<file path="src/rtl/dequant_zigzag_writer.sv">
// dequant_zigzag_writer: takes zig-zag ordered quantized coefficients, dequantizes
// them with a diagonal-dependent power-of-two shift and signed saturation, and
// writes each result to its raster position in the pre-IDCT SRAM region.
module dequant_zigzag_writer #(
    parameter logic [17:0] PRE_IDCT_BASE = 18'd76800,
    parameter int          Y_BLOCK_COLS  = 40,
    parameter int          BLOCK_ROWS    = 30
) (
    input  logic        Clock,
    input  logic        Reset,
    input  logic        Start,
    input  logic        Q_select,
    input  logic [15:0] coeff_data,
    input  logic        coeff_valid,
    output logic        coeff_ready,
    output logic [17:0] SRAM_address,
    output logic [15:0] SRAM_write_data,
    output logic        SRAM_we_n,
    output logic        block_done,
    output logic        Done
);

    localparam int CW = (Y_BLOCK_COLS > 2) ? $clog2(Y_BLOCK_COLS) : 1;
    localparam int RW = (BLOCK_ROWS > 2) ? $clog2(BLOCK_ROWS) : 1;
    localparam logic [CW-1:0] Y_LAST_COL = CW'(Y_BLOCK_COLS - 1);
    localparam logic [CW-1:0] C_LAST_COL = CW'(Y_BLOCK_COLS / 2 - 1);
    localparam logic [RW-1:0] LAST_ROW   = RW'(BLOCK_ROWS - 1);
    localparam logic [17:0]   Y_STRIDE   = 18'(Y_BLOCK_COLS * 8);
    localparam logic [17:0]   C_STRIDE   = 18'(Y_BLOCK_COLS * 4);
    localparam logic [17:0]   U_OFF      = 18'(BLOCK_ROWS * 8 * Y_BLOCK_COLS * 8);
    localparam logic [17:0]   V_OFF      = U_OFF + 18'(BLOCK_ROWS * 8 * Y_BLOCK_COLS * 4);

    localparam logic [1:0] SEG_Y = 2'd0, SEG_U = 2'd1, SEG_V = 2'd2;

    // Zig-zag index -> raster position within the 8x8 block, encoded row*8+col.
    localparam logic [5:0] ZZ [64] = '{
        6'd0,  6'd1,  6'd8,  6'd16, 6'd9,  6'd2,  6'd3,  6'd10,
        6'd17, 6'd24, 6'd32, 6'd25, 6'd18, 6'd11, 6'd4,  6'd5,
        6'd12, 6'd19, 6'd26, 6'd33, 6'd40, 6'd48, 6'd41, 6'd34,
        6'd27, 6'd20, 6'd13, 6'd6,  6'd7,  6'd14, 6'd21, 6'd28,
        6'd35, 6'd42, 6'd49, 6'd56, 6'd57, 6'd50, 6'd43, 6'd36,
        6'd29, 6'd22, 6'd15, 6'd23, 6'd30, 6'd37, 6'd44, 6'd51,
        6'd58, 6'd59, 6'd52, 6'd45, 6'd38, 6'd31, 6'd39, 6'd46,
        6'd53, 6'd60, 6'd61, 6'd54, 6'd47, 6'd55, 6'd62, 6'd63
    };

    typedef enum logic [1:0] {IDLE, RUN, FLUSH} state_t;
    state_t state, state_nxt;

    logic [5:0]    k;
    logic [CW-1:0] bcol;
    logic [RW-1:0] brow;
    logic [1:0]    seg;
    logic          q_sel;

    logic                accept, last_coeff;
    logic [5:0]          zz;
    logic [2:0]          zz_row, zz_col, shift;
    logic [3:0]          diag;
    logic [CW-1:0]       last_col;
    logic [17:0]         stride, seg_off, line, addr_c;
    logic signed [21:0]  wide;
    logic [15:0]         sat;

    assign accept     = coeff_valid & coeff_ready;
    assign last_col   = (seg == SEG_Y) ? Y_LAST_COL : C_LAST_COL;
    assign last_coeff = (k == 6'd63) && (bcol == C_LAST_COL) && (brow == LAST_ROW) && (seg == SEG_V);

    // State register
    always_ff @(posedge Clock) begin
        if (Reset) state <= IDLE;
        else       state <= state_nxt;
    end

    // Next-state: start from idle, leave RUN on the frame's final accept, one flush cycle
    always_comb begin
        state_nxt = state;
        case (state)
            IDLE:    if (Start) state_nxt = RUN;
            RUN:     if (accept && last_coeff) state_nxt = FLUSH;
            FLUSH:   state_nxt = IDLE;
            default: state_nxt = IDLE;
        endcase
    end

    // FSM outputs: only RUN takes coefficients
    always_comb begin
        coeff_ready = (state == RUN);
    end

    // Position counters; everything advances only on an accept
    always_ff @(posedge Clock) begin
        if (Reset || (state == IDLE && Start)) begin
            k     <= '0;
            bcol  <= '0;
            brow  <= '0;
            seg   <= SEG_Y;
            q_sel <= Reset ? 1'b0 : Q_select;
        end else if (accept) begin
            k <= k + 6'd1;
            if (k == 6'd63) begin
                if (bcol == last_col) begin
                    bcol <= '0;
                    if (brow == LAST_ROW) begin
                        brow <= '0;
                        seg  <= (seg == SEG_V) ? SEG_Y : seg + 2'd1;
                    end else begin
                        brow <= brow + RW'(1);
                    end
                end else begin
                    bcol <= bcol + CW'(1);
                end
            end
        end
    end

    // Raster address and shift amount for the coefficient currently presented
    always_comb begin
        zz      = ZZ[k];
        zz_row  = zz[5:3];
        zz_col  = zz[2:0];
        diag    = 4'(zz_row) + 4'(zz_col);
        stride  = (seg == SEG_Y) ? Y_STRIDE : C_STRIDE;
        seg_off = (seg == SEG_U) ? U_OFF : (seg == SEG_V) ? V_OFF : 18'd0;
        line    = (18'(brow) << 3) + 18'(zz_row);
        addr_c  = PRE_IDCT_BASE + seg_off + line * stride + (18'(bcol) << 3) + 18'(zz_col);
        if (!q_sel) begin
            case (diag)
                4'd0:       shift = 3'd3;
                4'd1:       shift = 3'd2;
                4'd2, 4'd3: shift = 3'd3;
                4'd4, 4'd5: shift = 3'd4;
                4'd6, 4'd7: shift = 3'd5;
                default:    shift = 3'd6;
            endcase
        end else begin
            case (diag)
                4'd0:       shift = 3'd3;
                4'd1:       shift = 3'd1;
                4'd2, 4'd3: shift = 3'd1;
                4'd4, 4'd5: shift = 3'd2;
                4'd6, 4'd7: shift = 3'd3;
                default:    shift = 3'd4;
            endcase
        end
    end

    // Dequantize at 22 bits (16 + max shift 6) so nothing is lost before clamping
    always_comb begin
        wide = $signed({{6{coeff_data[15]}}, coeff_data}) <<< shift;
        if (wide > 22'sd32767)       sat = 16'h7FFF;
        else if (wide < -22'sd32768) sat = 16'h8000;
        else                         sat = wide[15:0];
    end

    // Registered SRAM write port: an accept on one edge is the write in the next cycle
    always_ff @(posedge Clock) begin
        if (Reset) begin
            SRAM_address    <= '0;
            SRAM_write_data <= '0;
            SRAM_we_n       <= 1'b1;
            block_done      <= 1'b0;
            Done            <= 1'b0;
        end else begin
            SRAM_we_n  <= ~accept;
            block_done <= accept && (k == 6'd63);
            Done       <= accept && last_coeff;
            if (accept) begin
                SRAM_address    <= addr_c;
                SRAM_write_data <= sat;
            end
        end
    end

endmodule
</file>
<file path="config.mk">
export PLATFORM = asap7
export DESIGN_NAME = dequant_zigzag_writer
export DESIGN_NICKNAME = d
export VERILOG_FILES = /design/src/rtl/dequant_zigzag_writer.sv
export SDC_FILE = /design/constraint.sdc
export NUM_CORES = 1
export LEC_CHECK = 0
export ABC_AREA = 0
export BUFFER_PORTS_ARGS = -buffer_cell BUFx4_ASAP7_75t_R
export CAP_MARGIN = 20
export CORE_AREA = 1 1 17.6 17.8
export CORNER = BC
export DETAILED_ROUTE_END_ITERATION = 16
export DIE_AREA = 0 0 18.6 18.8
export GPL_TIMING_DRIVEN = 0
export HOLD_SLACK_MARGIN = 3.0
export PLACE_DENSITY_LB_ADDON = 0.25
export SYNTH_ARGS = -nofsm -noshare
export SYNTH_HDL_FRONTEND = slang
export SYNTH_SLANG_ARGS = --single-unit
</file>
<file path="constraint.sdc">
# times in ps, capacitances in fF
create_clock -name Clock -period 490 [get_ports Clock]
set_clock_uncertainty 10 [all_clocks]
set_input_delay 73.5 -clock Clock [delete_from_list [all_inputs] [get_ports Clock]]
set_output_delay 73.5 -clock Clock [all_outputs]
set_load 5 [all_outputs]
</file>
==> impl_metrics.prom <==
# TYPE chip_impl_metric gauge
chip_impl_info{name="outcome",value="finished with violations"} 1
chip_impl_info{name="failed_checks",value="negative setup slack"} 1
chip_impl_metric{name="fp.dieArea",unit="um2"} 350
chip_impl_metric{name="drtAntennaViolNets",unit=""} 0
chip_impl_metric{name="insertion_delay",unit="ps"} 48
chip_impl_metric{name="grt_use_total",unit="%"} 8.12
chip_impl_metric{name="maximum_number_of_pins_on_one_net_before_global_route_repair",unit=""} 12
chip_impl_metric{name="drtPass1Iterations",unit=""} 4
chip_impl_info{name="post_synth_main_area_contributors",value="DFFHQNx1 18%, AO21x1 6.9%, NAND2x1 6.1%"} 1
chip_impl_metric{name="max_stage_delay",unit="ps"} 53
chip_impl_metric{name="grt_remaining_overflow",unit=""} 0
chip_impl_metric{name="grt_pass1_vias",unit=""} 7136
chip_impl_info{name="yosys_most_used_dff",value="DFFHQNx1"} 1
chip_impl_metric{name="final_replace_weighted_congestion",unit=""} 0.586
chip_impl_metric{name="die_h",unit="um"} 18.8
chip_impl_metric{name="fmax",unit="GHz"} 1.93
chip_impl_metric{name="drc",unit=""} 0
chip_impl_metric{name="layout_setup_ws",unit="ps"} -28.6
chip_impl_metric{name="vias_per_cell",unit=""} 7.53
chip_impl_metric{name="layout-area-overhead-vs-synth",unit="%"} 20.5
chip_impl_metric{name="cts-buffers-inserted",unit=""} 9
chip_impl_metric{name="worst_ep_arrival_time",unit="ps"} 549
chip_impl_metric{name="leakage",unit="nW"} 89.5
chip_impl_metric{name="yosys.cell_types.count",unit=""} 49
chip_impl_metric{name="placementRows",unit=""} 61
chip_impl_metric{name="synth.yosys.warnings",unit=""} 1
chip_impl_metric{name="power_per_cell_area",unit="mW/mm2"} 4570
chip_impl_metric{name="antenna-diode-count",unit=""} 0
chip_impl_metric{name="die_w",unit="um"} 18.6
chip_impl_info{name="crit_slowest_cell",value="DFFHQNx2"} 1
chip_impl_metric{name="max-vdd-ir-drop",unit="mV"} 3.18
chip_impl_metric{name="hpwl",unit="um"} 1780
chip_impl_metric{name="cp_data_required_time",unit="ps"} 521
chip_impl_metric{name="netlist_instances",unit=""} 829
chip_impl_metric{name="route.detailed.wl_per_inst",unit="um"} 2.19
chip_impl_metric{name="port_buffers",unit=""} 57
chip_impl_metric{name="yosysSeqAreaShare",unit="%"} 18.2
chip_impl_metric{name="final-hold-violation-count",unit=""} 0
chip_impl_metric{name="global_route_wire_length_before_repair",unit="um"} 3700
chip_impl_metric{name="nets",unit=""} 987
chip_impl_metric{name="cts.clk_slew.worst_paths",unit="ps"} 16
chip_impl_metric{name="crit_fanout",unit=""} 6
chip_impl_metric{name="max-clock-path-buffers",unit=""} 2
chip_impl_info{name="critical_path_class",value="reg -> reg"} 1
chip_impl_metric{name="post_synth.cell_area_avg",unit="um2"} 0.114
chip_impl_metric{name="initial_utilization",unit="%"} 34.8
chip_impl_metric{name="syn_nets",unit=""} 862
chip_impl_info{name="ctsRootBufferMaster",value="BUFx4"} 1
chip_impl_metric{name="slew-limit-headroom",unit="%"} 67.3
chip_impl_info{name="synth.most_common_cell",value="INVx1"} 1
chip_impl_metric{name="fin_crit_sh",unit="%"} 106
chip_impl_metric{name="clkSinkCount",unit=""} 59
chip_impl_info{name="rsz_0062_raised_after_global_routing",value="yes"} 1
chip_impl_info{name="worstHoldPathType",value="reg -> reg"} 1
chip_impl_info{name="timing.critical_path.to_type",value="flip-flop"} 1
chip_impl_metric{name="routed_wirelength",unit="um"} 2370
chip_impl_metric{name="pin_count",unit=""} 59
chip_impl_metric{name="tightest_slew",unit="ps"} 105
chip_impl_info{name="synthTopCellsByCount",value="82 x INVx1, 75 x AO21x1, 66 x NAND2x1"} 1
chip_impl_metric{name="final-setup-viol-count",unit=""} 21
chip_impl_metric{name="number_of_pins_with_negative_max_slew_slack_in_the_final_report",unit=""} 0
chip_impl_metric{name="timing.final.crit_period",unit="ps"} 519
chip_impl_metric{name="vias",unit=""} 8142
chip_impl_info{name="cts_tree",value="done"} 1
chip_impl_metric{name="synth_seq_cells",unit=""} 59
chip_impl_metric{name="final.setup.tns",unit="ps"} -239
chip_impl_metric{name="cts-htree-levels",unit=""} 3
chip_impl_info{name="crit_path_cell_trace",value="BUFx12f -> AOI21x1 -> OR3x1 -> AND3x4 -> NOR2x2 -> BUFx3 -> OR3x2 -> NOR2x1 -> FAx1 -> BUFx3 -> BUFx3 -> NOR2x2 -> FAx1 -> BUFx3 -> XNOR2x2 -> OR5x2 -> OA211x2 -> AO221x1 -> OA21x2 -> XOR2x2 -> OA21x2"} 1
chip_impl_metric{name="synthDominantCellAreaShare",unit="%"} 18.2
chip_impl_metric{name="syn-cell-area",unit="um2"} 94.7
chip_impl_metric{name="drv_cap",unit=""} 0
chip_impl_metric{name="asyncSetResetFlopFracSynth",unit="%"} 0
chip_impl_metric{name="initialDrtViolationCount",unit=""} 263
chip_impl_metric{name="postLayoutCoreUtil",unit="%"} 41.9
chip_impl_info{name="startpoint_type",value="flip-flop"} 1
chip_impl_info{name="critical_path.most_common_cell",value="BUFx3"} 1
chip_impl_metric{name="drive_gt1_share",unit="%"} 44.4
chip_impl_info{name="yosysTopAreaCell",value="DFFHQNx1"} 1
chip_impl_metric{name="core-area",unit="um2"} 272
==> per-layer routing <==
metal  vias up  global-route usage (%)  routed length, um
M1        3188                       -                  -
M2        4503                    20.4                978
M3         404                    16.0               1140
M4          47                    1.78                206
M5           0                    1.37                 40
M6           0                       0                  0
M7           -                       0                  0
==> worst paths after layout <==
check | start | end | slack, ps | cells after the start
worst max-delay path | k[1]$_SDFFE_PP0P_ | SRAM_address[15]$_SDFFE_PP0P_ | -29 | 21
worst min-delay path | state[1]$_SDFFE_PP0P_ | state[0]$_SDFFE_PP0P_ | 30 | 1
worst max register to register | k[1]$_SDFFE_PP0P_ | SRAM_address[15]$_SDFFE_PP0P_ | -29 | 21
worst min register to register | state[1]$_SDFFE_PP0P_ | state[0]$_SDFFE_PP0P_ | 30 | 1
==> where the power goes <==
group | internal [mW] | switching (mW)
combinational | 0.0627 | 0.0696
sequential | 0.190 | 0.00271
clock | 0.120 | 0.0761
total | 0.373 | 0.148
==> cell type report <==
type                       count  area, um2
clock buffer                  13       2.14
sequential                    59       17.2
tap                          122       3.56
clock inverter                 3      0.248
buffer                        60       5.98
inverter                      87       3.97
timing repair buffer         116       11.5
multi-input combinational    621       69.5
fill                        1413        158
==> registers in the layout, indices dropped and copies added (netlist names) <==
name             flops
SRAM_address        18
SRAM_we_n            1
seg                  2
bcol                 6
state                2
SRAM_write_data     16
brow                 5
k                    6
Done                 1
block_done           1
q_sel                1
==> placed cells by master (no fill, tap or decap), types with 20 or more instances in the layout <==
cell type	instances
BUFx4	67
OA211x2	39
AO21x1	73
BUFx2	37
INVx1	79
AO221x1	24
OA21x2	35
AO32x1	20
NAND2x1	57
DFFHQNx1	56
NOR2x1	26
AND3x1	53
OR2x2	25
OR3x1	43
AND2x2	42
BUFx3	55
==> worst max-delay path: cells and delay by family (launching register included) <==
kind                     cells  cell delay (ps)
buffers and inverters        5               86
AO/OA/AOI/OAI                5               99
AND/OR/NAND/NOR              7              144
flip-flops                   1               53
adder cells (fa/ha/maj)      2               63
XOR/XNOR                     2               52
==> stage by stage <==
step | worst slack (ps) | std cells | area, um2 | hold WS, ps | total power [mW]
finish | -28.6 | 1081 | 114 | 30.3 | 0.521
global route | -41.3 | 1081 | 114 | 29.5 | 0.535
CTS | -33.1 | 1063 | 112 | 29.8 | 0.520
detailed placement | -104 | 1008 | 104 | 32.3 | 0.321
global placement | -100 | 1008 | 104 | 32.7 | 0.321
floorplan | -60.9 | 829 | 94.9 | 30.6 | 0.291
==> cell families (layout without fill, tap and decap cells) <==
group,after synthesis,count (layout),synth area share [%]
AND/OR/NAND/NOR,308,308,29.8
AO/OA/AOI/OAI,263,263,33.2
buffers and inverters,149,279,9.94
flip-flops,59,59,18.2
XOR/XNOR,33,33,5.62
adder cells (fa/ha/maj),17,17,3.28
==> repair_timing <==
action / CTS / global route
resized for setup: 50 / 10
pin swaps: 32 / 48
setup buffers: 35 / 19
hold buffers: 0 / 0
setup endpoints to repair: 24 / 23
cloned: 5 / 0
Power figures use the tool's default switching activity.
